`src/rtl/cpu_pkg.sv`:
```
// Shared core constants: opcodes, funct3 codes, the ecall word, PC sequencer
// state encoding and the default reset PC.
package cpu_pkg;

  localparam logic [6:0]  OP_BRANCH = 7'b1100011;
  localparam logic [6:0]  OP_JAL    = 7'b1101111;
  localparam logic [6:0]  OP_JALR   = 7'b1100111;

  localparam logic [2:0]  F3_BEQ    = 3'b000;
  localparam logic [2:0]  F3_BNE    = 3'b001;

  localparam logic [31:0] INS_ECALL = 32'h0000_0073;

  localparam logic [31:0] RESET_PC_DEFAULT = 32'h0000_0000;

  typedef enum logic [1:0] {
    PC_BOOT = 2'b00,
    PC_RUN  = 2'b01,
    PC_HALT = 2'b10
  } pc_state_t;

endpackage

```
`src/rtl/pc_next_sel.sv`:
```
// Combinational next-PC selection for one instruction, plus the
// misaligned-taken-target and ecall detect flags.
module pc_next_sel
  import cpu_pkg::*;
(
  input  logic [31:0] pc,
  input  logic [31:0] ins,
  input  logic [31:0] pcp4,
  input  logic [31:0] branch,
  input  logic [31:0] jtarget,
  input  logic [31:0] alu_z,
  input  logic        zero,
  output logic [31:0] npc,
  output logic        misaligned,
  output logic        is_ecall
);

  logic [6:0]  opcode;
  logic [2:0]  funct3;
  logic [31:0] br_target;
  logic [31:0] jal_target;
  logic        taken;

  assign opcode     = ins[6:0];
  assign funct3     = ins[14:12];
  // Immediates arrive in halfword units; adds wrap silently mod 2^32.
  assign br_target  = pc + (branch << 1);
  assign jal_target = pc + (jtarget << 1);
  assign is_ecall   = (ins == INS_ECALL);

  always_comb begin
    npc   = pcp4;
    taken = 1'b0;
    case (opcode)
      OP_BRANCH: begin
        if ((funct3 == F3_BEQ && zero) || (funct3 == F3_BNE && !zero)) begin
          npc   = br_target;
          taken = 1'b1;
        end
      end
      OP_JAL: begin
        npc   = jal_target;
        taken = 1'b1;
      end
      OP_JALR: begin
        npc   = alu_z & ~32'h1;
        taken = 1'b1;
      end
      default: begin
        npc   = pcp4;
        taken = 1'b0;
      end
    endcase
  end

  assign misaligned = taken && (npc[1:0] != 2'b00);

endmodule

```
`src/rtl/pc_sequencer.sv`:
```
// PC register and BOOT/RUN/HALT control for the single-cycle core.
// Optional retired-instruction counter is built when PC_RETIRE_COUNT_EN is defined.
module pc_sequencer
  import cpu_pkg::*;
#(
  parameter logic [31:0] RESET_PC = RESET_PC_DEFAULT
) (
  input  logic        clk,
  input  logic        rst,
  input  logic        stall,
  input  logic [31:0] ins,
  input  logic [31:0] pcp4,
  input  logic [31:0] branch,
  input  logic [31:0] jtarget,
  input  logic [31:0] alu_z,
  input  logic        zero,
  output logic [31:0] pc,
  output logic        valid,
  output logic        halted,
  output logic        fault,
  output logic [31:0] retired,
  output pc_state_t   dbg_state
);

  pc_state_t   state_q;
  logic [31:0] pc_q;
  logic        halted_q;
  logic        fault_q;
  logic [31:0] npc;
  logic        misaligned;
  logic        is_ecall;
  logic        advance;

  pc_next_sel u_sel (
    .pc         (pc_q),
    .ins        (ins),
    .pcp4       (pcp4),
    .branch     (branch),
    .jtarget    (jtarget),
    .alu_z      (alu_z),
    .zero       (zero),
    .npc        (npc),
    .misaligned (misaligned),
    .is_ecall   (is_ecall)
  );

  // An instruction completes in any unstalled RUN cycle.
  assign advance = (state_q == PC_RUN) && !stall;

  always_ff @(posedge clk) begin
    if (rst) begin
      state_q  <= PC_BOOT;
      pc_q     <= RESET_PC;
      halted_q <= 1'b0;
      fault_q  <= 1'b0;
    end else begin
      case (state_q)
        PC_BOOT: state_q <= PC_RUN;
        PC_RUN: begin
          if (!stall) begin
            if (is_ecall) begin
              state_q  <= PC_HALT;
              halted_q <= 1'b1;
            end else if (misaligned) begin
              state_q  <= PC_HALT;
              halted_q <= 1'b1;
              fault_q  <= 1'b1;
            end else begin
              pc_q <= npc;
            end
          end
        end
        PC_HALT: state_q <= PC_HALT;
        default: state_q <= PC_HALT;
      endcase
    end
  end

`ifdef PC_RETIRE_COUNT_EN
  logic [31:0] retired_q;

  always_ff @(posedge clk) begin
    if (rst) begin
      retired_q <= 32'h0;
    end else if (advance && !misaligned) begin
      retired_q <= retired_q + 32'h1;
    end
  end

  assign retired = retired_q;
`else
  assign retired = 32'h0;
`endif

  // valid: the PC is live and downstream writes may commit; high only in RUN.
  assign valid     = (state_q == PC_RUN);
  assign pc        = pc_q;
  assign halted    = halted_q;
  assign fault     = fault_q;
  assign dbg_state = state_q;

endmodule

```
`config.mk`:
```
export PLATFORM = asap7
export DESIGN_NAME = pc_sequencer
export DESIGN_NICKNAME = d
export VERILOG_FILES = /design/src/rtl/cpu_pkg.sv /design/src/rtl/pc_next_sel.sv /design/src/rtl/pc_sequencer.sv
export SDC_FILE = /design/constraint.sdc
export NUM_CORES = 1
export LEC_CHECK = 0
export BUFFER_PORTS_ARGS = -buffer_cell BUFx4_ASAP7_75t_R
export CAP_MARGIN = 5
export CORE_MARGIN = 1.2
export CORE_UTILIZATION = 54
export CORNER = BC
export DETAILED_ROUTE_END_ITERATION = 12
export HOLD_SLACK_MARGIN = 12.0
export PLACE_DENSITY = 0.84
export SKIP_LAST_GASP = 1
export SLEW_MARGIN = 0
export SYNTH_ARGS = -nofsm -noshare
export SYNTH_HDL_FRONTEND = slang
export SYNTH_SLANG_ARGS = --single-unit
```
`constraint.sdc`:
```
# times in ps, capacitances in fF
create_clock -name clk -period 380 [get_ports clk]
set_input_delay 0 -clock clk [delete_from_list [all_inputs] [get_ports clk]]
set_output_delay 0 -clock clk [all_outputs]
set_load 0.5 [all_outputs]
```
Word level (Yosys, flattened, before mapping):

Index checks and enable logic that the tools add are counted.

* add/sub/neg operators: 2
* eq/ne operators: 8
* muxes and demuxes: 10
* bitwise operators: 3
* reductions and logical operators: 14

Operator list (count)
* 32-bit case mux with 3 select lines: 1
* 32-bit adder: 2
* 32-bit by 7-bit == test with 1-bit output (second input constant): 1
* 32-bit 2-to-1 mux: 1
* 7-bit == test (second input constant): 3
* 4-bit AND reduction: 2
* 2-bit 2-to-1 mux: 3
* 2-bit case mux with 2 select lines: 1
* 2-bit nonzero test: 2
* 3-bit by 1-bit == test with 1-bit output (second input constant): 1
* 1-bit logical AND: 3
* 3-bit logical NOT: 1
* 1-bit 2-to-1 mux: 3
* 3-bit by 1-bit != test with 1-bit output (second input constant): 1
* 1-bit NOT: 3
* 3-bit AND reduction: 1
* 2-bit by 1-bit == test with 1-bit output (second input constant): 1
* 2-bit logical NOT: 1
* 2-bit != test (second input constant): 1
* 1-bit case mux with 2 select lines: 1
* 2-bit AND reduction: 1
* 2-bit OR reduction: 1
* 1-bit logical NOT: 1
* 1-bit logical OR: 1

* register bits after elaboration: 36
* input bits: 164
* output and inout bits: 69
* logic and storage cells: 41

Longest topological paths before layout:

Gate-level depths: netlist (run 1).

* depth after elaboration: 11
* gate-level depth with buffers: 14
* gate-level depth less buffers: 14

Hierarchy:

From an unflattened synthesis (run 1), not the netlist that was laid out.

* cell total of the unflattened synthesis: 828
* area total of the unflattened synthesis: 96.170 um^2

By module, submodules not included
* pc_next_sel: instances 1, cells an instance 634, area an instance 72.463 um^2, sequential area each 0.000 um^2
* pc_sequencer: instances 1, cells an instance 194, area an instance 23.707 um^2, sequential area each 10.498 um^2

Least setup slack after synthesis (run 1):

Ideal clock, no wire load.

* path type: flip-flop to flip-flop
* from: register pc_q[1] (netlist: pc[1])
* to: register pc_q[27] (netlist: pc[27])
* library setup time: 15.3 ps
* arrival time: 320.0 ps
* data required time: 364.7 ps
* path slack: 44.7 ps
* stages on the path, launching flop included: 15
* path buffers: 0
* clock period less this slack: 335.3 ps
* cells stage by stage: DFFHQNx1 INVx2 AND2x2 FAx1 INVx1 MAJx2 MAJx2 AO22x1 AO221x1 AO31x2 AO21x1 XOR2x2 AO21x1 AO221x1 AND3x1

* longest elaborated chain between the ends: 7
* elaborated cells on any way between the ends: 8
* those cells by class: add/sub: 2; mux: 2; bitwise: 1; reduce/logical: 3

RTL lines
* start: declaration: RTL line pc_sequencer.sv:26 `logic [31:0] pc_q;`
* start signal: assignment: RTL line pc_sequencer.sv:69 `pc_q <= npc;`
* 32-bit adder: RTL line pc_next_sel.sv:27 `assign br_target = pc + (branch << 1);`
* 32-bit 2-to-1 mux: RTL line pc_next_sel.sv:36 `if ((funct3 == F3_BEQ && zero) || (funct3 == F3_BNE && !zero)) begin`
* 32-bit case mux with 3 select lines *: RTL line pc_next_sel.sv:34 `case (opcode)`
* 2-bit nonzero test: RTL line pc_next_sel.sv:56 `assign misaligned = taken && (npc[1:0] != 2'b00);`
* 1-bit logical AND: RTL line pc_next_sel.sv:56
* 1-bit NOT (no source line)
* 4-bit AND reduction (no source line)

Mark *: on every way between the ends. The rest lies on a longest branch, timed or not.
A chain may end at the register's enable or synchronous reset.

Worst setup path after layout (run 1):

Same ends and word-level chain as after synthesis.

==> run_results.csv, run 1 <==
group,metric,value,unit
placement,place_ws,36.6,ps
power_and_ir_drop,finalPower,0.000798,W
power_and_ir_drop,ir_worst_vdd,0.00212,V
floorplan,die_x,15.8,µm
clocking,clock-sinks,36,
placement,place_hpwl,2290,µm
placement,gp_congestion,0.628,
setup_path,endpoint_kind,"flip-flop",
placement,portBuffers,197,
setup_path,cp.required,417,ps
synth,ys_warn_count,1,
sta,timing.fmax,2930,MHz
setup_path,slowest_stage,"DFFHQNx1",
clocking,numCtsBuffers,5,
route,dr_wl_m3,1380,µm
route,drc,0,
route,vias,9266,
global_route,grt_max_degree,32,
setup_path,regToRegSetupSlack,39,ps
route,ant_nets,0,
global_route,overflow,0,
placement,placed_area,118,µm²
sta,fin_crit_sh,0.899,
sta,rsz0062_at_grt,"no",
route,drt-pass1-iter-count,4,
finish,n_fill_cell,1000,
clocking,h-tree-depth,2,
setup_path,crit_path_cell_trace,"INVx2, AND2x2, FAx1, INVx1, MAJx2, MAJx2, AO22x1, AO221x1, AO31x2, AO21x1, XOR2x2, AO21x1, AO221x1, AND3x1",
global_route,track_usage,0.132,
status,status,"finished clean",
floorplan,core_area,177,µm²
clocking,cts_tree,"built",
setup_path,cpPeakStageDelay,44,ps
global_route,grt_pass1_vias,8479,
route,totalWireLength,2830,µm
sta,min_period,341,ps
synth,syn_area,97.5,µm²
finish,antenna_cells,0,
setup_path,path_max_fanout,4,
sta,skew,3.32,ps
power_and_ir_drop,power.density,6420,nW/µm²
synth,synthArstFlopShare,0,
clocking,cts_buffer_depth,2,
route,drt_iter0_drc,283,
floorplan,start_util,0.550,
floorplan,dieArea,251,µm²
synth,ys_seq_elements,36,
route,drt-m2-wl,915,µm
finish,fin_util,0.701,
synth,ys_dominant_reg_cell,"DFFHQNx1",
sta,worst_pin_slew,152,ps
run,drv_cap,0,
synth,synth_cell_types,43,
clocking,cts_setup_buffers,0,
clocking,insertion_delay,44,ps
setup_path,worstSetupPathType,"flip-flop to flip-flop",
floorplan,rows,49,
setup_path,crit_arrival,378,ps
clocking,cts_root_buf,"BUFx4",
sta,slew-limit-headroom,0.525,
sta,finalMaxSlewViolations,0,
hold_path,hold_path.class,"input pin to flip-flop",
route,wl_m4,362,µm
finish,synthToLayoutAreaGrowth,27.5,%
setup_path,critPathLaunchType,"flip-flop",
clocking,clkTransAtPathRegs,20,ps
global_route,grt_pass1_wl,4210,µm
synth,syn-instance-count,841,
synth,seq_area_frac_synth,0.108,
floorplan,die_y,15.8,µm
finish,drive_gt1_frac,0.609,
sta,setup_slack,38.6,ps
route,viasPerCell,7.76,
synth,avgSynthCellArea,0.116,µm²
floorplan,ios,233,
finish,finish.instance_area,124,µm²
sta,finalHoldViolCount,0,
route,drt-wirelength-per-cell,2.37,µm
sta,setup_viol,0,
sta,tns,0,ps
finish,fin_nets,1261,
power_and_ir_drop,power.leakage,90.2,nW
-- timing repair --
item,CTS,global route
endpoints found under the hold margin,35,1
hold buffers,70,1
resized for setup,0,0
setup endpoints to repair,0,0
-- cell type report --
cell class	instances	area, µm²	area share
Multi-Input combinational cell	670	78.8	0.634
Timing Repair Buffer	280	26.4	0.212
Sequential cell	36	10.5	0.0845
Inverter	70	3.24	0.0260
Tap cell	98	2.86	0.0230
Tie cell	32	1.40	0.0113
Clock buffer	8	1.14	0.00915
-- stage by stage --
step | hold slack [ps] | std cells
after floorplan | 15.1 | 872
after global placement | 19.6 | 1115
after detailed placement | 19.9 | 1115
after CTS | 12.0 | 1193
after global routing | 12.2 | 1194
final | 12.5 | 1194
-- path summary, 6_finish.rpt --
path / startpoint / endpoint / cells after the start
max: pc[1] / pc[27] / 14
min: pcp4[21] / pc[21] / 4
max reg2reg: pc[1] / pc[27] / 14
min reg2reg: fault / fault / 2
-- worst max-delay path: cells and delay by family, from the launching register on --
family                   cells  cell delay [ps]
XOR/XNOR                     1               28
AO/OA/AOI/OAI                6              137
buffers and inverters        2               22
adder cells (fa/ha/maj)      3               66
flip-flops                   1               44
AND/OR/NAND/NOR              2               35
-- layer usage --
metal | share of wire | track usage | vias to the layer above
M1 | - | - | 3480
M2 | 0.32 | 0.278 | 4858
M3 | 0.49 | 0.284 | 766
M4 | 0.13 | 0.0353 | 162
M5 | 0.059 | 0.0404 | 0
M6 | 0 | 0 | 0
M7 | 0 | 0 | -
-- cell usage in the layout, fill, tap and decap left out, types with 11 or more instances in the layout --
master / n
XOR2x2: 27
BUFx3: 11
NOR2x1: 15
OA21x2: 24
AND2x2: 81
AO222x2: 16
TIELOx1: 32
AO221x1: 31
AO22x1: 11
XNOR2x2: 86
AOI21x1: 16
AO21x1: 62
OR4x1: 15
INVx1: 60
MAJx2: 51
BUFx4: 202
AND4x1: 15
OA211x2: 53
BUFx2: 72
DFFHQNx1: 36
OR2x2: 22
AND3x1: 28
NAND2x1: 63
-- power breakdown --
| group | total (W) | internal, W | switching (W) |
|---|---|---|---|
| registers | 0.000169 | 0.000153 | 0.0000165 |
| clock network | 0.000136 | 0.0000762 | 0.0000593 |
| logic | 0.000493 | 0.000293 | 0.000200 |
-- flip-flops by register name (all words and copies together) (netlist names) --
signal,count
halted,1
dbg_state,2
pc,32
fault,1
-- logic make-up (layout without fill, tap and decap cells) --
| logic type | after synthesis | after routing | share of synthesized area |
|---|---|---|---|
| buf+inv | 134 | 358 | 0.0841 |
| xor+xnor | 114 | 114 | 0.188 |
| compound gates | 248 | 248 | 0.309 |
| other cells | 1 | 32 | 0.000449 |
| flops | 36 | 36 | 0.108 |
| simple gates | 255 | 255 | 0.238 |
| fa+ha+maj | 53 | 53 | 0.0728 |
-- Yosys cell counts, drive strengths merged, types with 3 or more instances --
library cell  instances  share of area
BUF                  64          0.051
AO22                 11          0.015
AND4                 15          0.016
OR2                  22          0.020
AO32                  8         0.0096
OA31                  3         0.0067
OR5                   3         0.0036
AO222                16          0.029
AO21                 63          0.057
DFFHQN               36           0.11
INV                  70          0.033
OR3                   7         0.0063
OA211                53          0.063
OA21                 24          0.025
OR4                  16          0.017
AND2                 81          0.073
AOI211                7          0.013
NAND3                 3         0.0049
XOR2                 27          0.044
NAND2                63          0.057
NOR2                 15          0.013
MAJ                  51          0.069
AOI21                16          0.019
AO221                31          0.046
OAI21                 7         0.0084
XNOR2                87           0.14
AND3                 28          0.025
Power figures use the tool's default switching activity.
==> run 2, diff against run 1 <==
--- a/config.mk
+++ b/config.mk
@@ -5,14 +5,14 @@
 export SDC_FILE = /design/constraint.sdc
 export NUM_CORES = 1
 export LEC_CHECK = 0
-export BUFFER_PORTS_ARGS = -buffer_cell BUFx4_ASAP7_75t_R
 export CAP_MARGIN = 5
 export CORE_MARGIN = 1.2
-export CORE_UTILIZATION = 54
+export CORE_UTILIZATION = 55
 export CORNER = BC
 export DETAILED_ROUTE_END_ITERATION = 12
+export DONT_BUFFER_PORTS = 1
 export HOLD_SLACK_MARGIN = 12.0
-export PLACE_DENSITY = 0.84
+export PLACE_DENSITY = 0.73
 export SKIP_LAST_GASP = 1
 export SLEW_MARGIN = 0
 export SYNTH_ARGS = -nofsm -noshare
==> run_results.csv, run 2 (synthesis gave the netlist of run 1 again) <==
group,metric,value,unit
setup_path,critPathLaunchType,"flip-flop",
power_and_ir_drop,ir_worst_vdd,0.00198,V
finish,drive_gt1_frac,0.558,
global_route,grt_pass1_vias,8176,
hold_path,hold_path.class,"input pin to flip-flop",
route,drt-wirelength-per-cell,2.72,µm
floorplan,rows,48,
sta,finalMaxSlewViolations,0,
sta,finalHoldViolCount,0,
finish,antenna_cells,0,
clocking,cts_setup_buffers,0,
global_route,grt_max_degree,32,
sta,setup_viol,0,
placement,gp_congestion,0.609,
finish,finish.instance_area,109,µm²
clocking,numCtsBuffers,5,
setup_path,r2r_start,"pc[2]",
floorplan,ios,233,
setup_path,cp.required,418,ps
setup_path,path_max_fanout,5,
hold_path,hold_depth,5,
clocking,insertion_delay,44,ps
power_and_ir_drop,power.leakage,78.3,nW
status,status,"finished clean",
global_route,track_usage,0.136,
floorplan,dieArea,247,µm²
finish,fin_nets,1130,
route,drt_iter0_drc,238,
route,drc,0,
sta,fin_crit_sh,0.961,
hold_path,min_to,"pc[0]",
route,ant_nets,0,
route,viasPerCell,8.32,
sta,tns,0,ps
sta,timing.fmax,2740,MHz
clocking,h-tree-depth,2,
power_and_ir_drop,power.density,6640,nW/µm²
floorplan,start_util,0.569,
clocking,cts_buffer_depth,2,
finish,largest_register_ffs,32,
clocking,cts_root_buf,"BUFx4",
floorplan,die_x,15.7,µm
sta,min_period,365,ps
setup_path,r2r-end,"pc[27]",
sta,rsz0062_at_grt,"no",
finish,final_common_cell,"BUFx2",
sta,setup_slack,14.7,ps
setup_path,endpoint_kind,"flip-flop",
setup_path,worstSetupPathType,"flip-flop to flip-flop",
clocking,clock-sinks,36,
sta,skew,2.65,ps
floorplan,die_y,15.7,µm
setup_path,reg2reg_depth,15,
sta,slew-limit-headroom,0.497,
placement,place_ws,27.4,ps
placement,portBuffers,0,
clocking,cts_tree,"built",
setup_path,regToRegSetupSlack,15,ps
sta,worst_pin_slew,161,ps
setup_path,crit_arrival,403,ps
placement,placed_area,97.7,µm²
global_route,overflow,0,
finish,final_cell_mix,"BUFx2, XNOR2x2, AND2x2",
route,drt-pass1-iter-count,4,
route,totalWireLength,2890,µm
finish,fin_util,0.635,
placement,place_hpwl,2270,µm
hold_path,min_from,"pcp4[0]",
clocking,clkTransAtPathRegs,18,ps
floorplan,core_area,171,µm²
global_route,grt_pass1_wl,4260,µm
run,drv_cap,0,
finish,synthToLayoutAreaGrowth,11.6,%
route,vias,8824,
## run 2: cell count changes in the layout (fill, tap and decap cells not counted)
cell | before | now
BUFx6f | 1 | 0
BUFx4 | 202 | 5
INVx1 | 60 | 59
INVx2 | 9 | 10
BUFx2 | 72 | 138
BUFx12 | 0 | 2
BUFx24 | 1 | 0
## run 2: repair_timing
item / in CTS / in global routing
gates resized for setup: 0 / 1
setup endpoints to repair: 0 / 2
hold buffers: 137 / 1
endpoints found under the hold margin: 36 / 1
## run 2: worst max-delay path by stage
stage                from     end  slack (ps)  cells after the start
floorplan           pc[1]  pc[27]          45                     14
global placement    pc[2]  pc[27]          32                     13
detailed placement  pc[2]  pc[27]          27                     13
CTS                 pc[2]  pc[27]           7                     15
global route        pc[2]  pc[27]           8                     15
finish              pc[2]  pc[27]          15                     15
## run 2: per-layer routing
layer / GRT usage / routed length (µm) / part of all wire / up-vias
M6: 0 / 0 / 0 / 0
M7: 0 / 0 / 0 / -
M4: 0.0609 / 466 / 0.16 / 185
M5: 0.0549 / 234 / 0.081 / 0
M2: 0.268 / 858 / 0.30 / 4584
M3: 0.278 / 1330 / 0.46 / 837
M1: - / - / - / 3218
## run 2: critical path, stage by stage, from the launching register on
cell and delay, ps:
DFFHQNx1 49, INVx2 19, FAx1 27, INVx1 12
MAJx2 22, MAJx2 25, AO22x1 27, AO221x1 32
AO31x2 18, AO21x1 23, XOR2x2 27, AO21x1 12
AO221x1 20, BUFx2 13, AND3x1 17, BUFx2 14
## run 2: cell type report
class | instances | area, µm²
inverter | 70 | 3.25
tie | 32 | 1.40
tap | 96 | 2.80
timing repair buffer | 149 | 11.0
multi-input combinational | 670 | 78.8
fill | 947 | 62.6
clock buffer | 8 | 1.09
sequential | 36 | 10.5
## run 2: where the power goes
part           internal [W]  total (W)  switching [W]
Combinational      0.000242   0.000420       0.000179
Clock             0.0000733   0.000133      0.0000596
Sequential         0.000153   0.000169      0.0000161
Total              0.000468   0.000722       0.000254
## run 2: per-stage QoR
stage	hold slack [ps]	power [W]	std cells
floorplan	15.1	0.000532	872
global placement	-3.38	0.000553	915
detailed placement	-3.25	0.000556	915
CTS	12.1	0.000716	1060
global route	13.3	0.000740	1061
finish	14.7	0.000722	1061
==> run 3, diff against run 2 <==
--- a/config.mk
+++ b/config.mk
@@ -11,6 +11,7 @@
 export CORNER = BC
 export DETAILED_ROUTE_END_ITERATION = 12
 export DONT_BUFFER_PORTS = 1
+export GPL_TIMING_DRIVEN = 0
 export HOLD_SLACK_MARGIN = 12.0
 export PLACE_DENSITY = 0.73
 export SKIP_LAST_GASP = 1
==> run_results.csv, run 3 (synthesis gave the netlist of run 1 again) <==
group,metric,value,unit
sta,finalHoldViolCount,0,
route,vias,9028,
floorplan,ios,233,
status,status,"finished clean",
finish,final_cell_mix,"BUFx2, XNOR2x2, AND2x2",
finish,largest_register_ffs,32,
setup_path,cp.buffers_inverters,4,
power_and_ir_drop,power.leakage,81.9,nW
global_route,overflow,0,
clocking,cts_buffer_depth,2,
route,drt-wirelength-per-cell,2.70,µm
floorplan,rows,48,
setup_path,reg2reg_depth,16,
sta,skew,3.30,ps
hold_path,hold_depth,5,
sta,fin_crit_sh,0.968,
clocking,h-tree-depth,2,
floorplan,core_area,171,µm²
clocking,clkTransAtPathRegs,20,ps
sta,finalMaxSlewViolations,0,
finish,final_common_cell,"BUFx2",
sta,worst_pin_slew,57.5,ps
setup_path,cp.required,423,ps
run,drv_cap,0,
clocking,clock-sinks,36,
route,totalWireLength,2990,µm
global_route,grt_pass1_vias,8464,
setup_path,critPathTopFamily,"compound AO/OA/AOI/OAI gates",
clocking,cts_setup_buffers,0,
clocking,numCtsBuffers,5,
setup_path,endpoint_kind,"flip-flop",
hold_path,hold_path.class,"input pin to flip-flop",
setup_path,regToRegSetupSlack,12,ps
global_route,track_usage,0.141,
clocking,cts_tree,"built",
clocking,cts_root_buf,"BUFx4",
finish,drive_gt1_frac,0.578,
placement,placed_area,102,µm²
sta,min_period,368,ps
setup_path,crit_arrival,410,ps
route,drt-pass1-iter-count,4,
setup_path,path_max_fanout,5,
placement,place_hpwl,2430,µm
setup_path,crit_path_cell_trace,"INVx2, AND2x2, FAx1, INVx1, MAJx2, MAJx2, AO22x1, AO221x2, AO31x2, AO21x1, AND4x1, OR4x1, AOI21x1, BUFx2, AOI211x1, BUFx2",
route,drc,0,
route,viasPerCell,8.16,
power_and_ir_drop,finalPower,0.000744,W
finish,synthToLayoutAreaGrowth,15.3,%
finish,finish.instance_area,112,µm²
clocking,insertion_delay,44,ps
finish,antenna_cells,0,
power_and_ir_drop,power.density,6620,nW/µm²
sta,setup_viol,0,
route,drt_iter0_drc,268,
sta,slew-limit-headroom,0.820,
sta,tns,0,ps
global_route,grt_pass1_wl,4420,µm
sta,timing.fmax,2720,MHz
placement,gp_congestion,0.604,
power_and_ir_drop,ir_worst_vdd,0.00182,V
floorplan,start_util,0.569,
setup_path,critPathLaunchType,"flip-flop",
setup_path,r2r_start,"pc[1]",
hold_path,min_from,"pcp4[11]",
placement,portBuffers,0,
hold_path,min_to,"pc[11]",
setup_path,cpPeakStageDelay,53,ps
setup_path,r2r-end,"pc[31]",
finish,instances_no_fill,1106,
floorplan,die_y,15.7,µm
floorplan,die_x,15.7,µm
global_route,grt_max_degree,13,
route,ant_nets,0,
floorplan,dieArea,247,µm²
setup_path,slowest_stage,"DFFHQNx2",
setup_path,worstSetupPathType,"flip-flop to flip-flop",
finish,n_fill_cell,1012,
sta,rsz0062_at_grt,"no",
placement,place_inst,968,
finish,fin_nets,1175,
-- run 3: tightest hold or removal path, cell delays in order --
cell and delay (ps):
AND2x2 12, AO21x1 12, AO21x1 13, BUFx2 12
OA211x2 21
-- run 3: through the flow --
step	util	setup WS, ps	hold WS [ps]
after CTS	0.655	6.31	12.0
after detailed placement	0.593	11.7	17.5
after global placement	0.593	16.2	16.7
after global routing	0.656	2.85	12.6
after floorplan	-	44.7	15.1
final	0.656	12.3	12.8
-- run 3: power by group --
part	switching [W]	internal, W	leakage [nW]
clock	0.0000569	0.0000855	1.11
sequential	0.0000132	0.000153	5.87
combinational	0.000186	0.000249	74.9
total	0.000256	0.000487	81.9
-- run 3: repair_timing --
item / CTS / global route
endpoints found under the setup margin: 0 / 1
gates resized for setup: 0 / 3
endpoints found under the hold margin: 36 / 0
hold buffers: 130 / 0
-- run 3: layer usage --
metal	wire, µm	vias up	global-route usage
M1	-	3309	-
M2	900	4708	0.276
M3	1380	827	0.287
M4	470	182	0.0669
M5	241	2	0.0564
M6	0	0	0
M7	0	-	0
-- run 3: worst max path at each step --
stage,from,endpoint,slack [ps],cells past startpoint
2_1_floorplan,pc[1],pc[27],45,14
3_3_place_gp,pc[1],pc[27],16,14
3_5_place_dp,pc[1],pc[27],12,14
4_1_cts,pc[1],pc[31],6,16
5_1_grt,pc[1],pc[31],3,16
6_report,pc[1],pc[31],12,16
-- run 3: area by class of cell --
class,instances,area (µm²),area share
Buffer,64,4.96,0.0441
Clock buffer,7,1.18,0.0105
Clock inverter,1,0.0729,0.000649
Inverter,70,3.25,0.0289
Multi-Input combinational cell,670,78.8,0.701
Sequential cell,36,10.5,0.0935
Tap cell,96,2.80,0.0249
Tie cell,32,1.40,0.0125
Timing Repair Buffer,130,9.48,0.0843
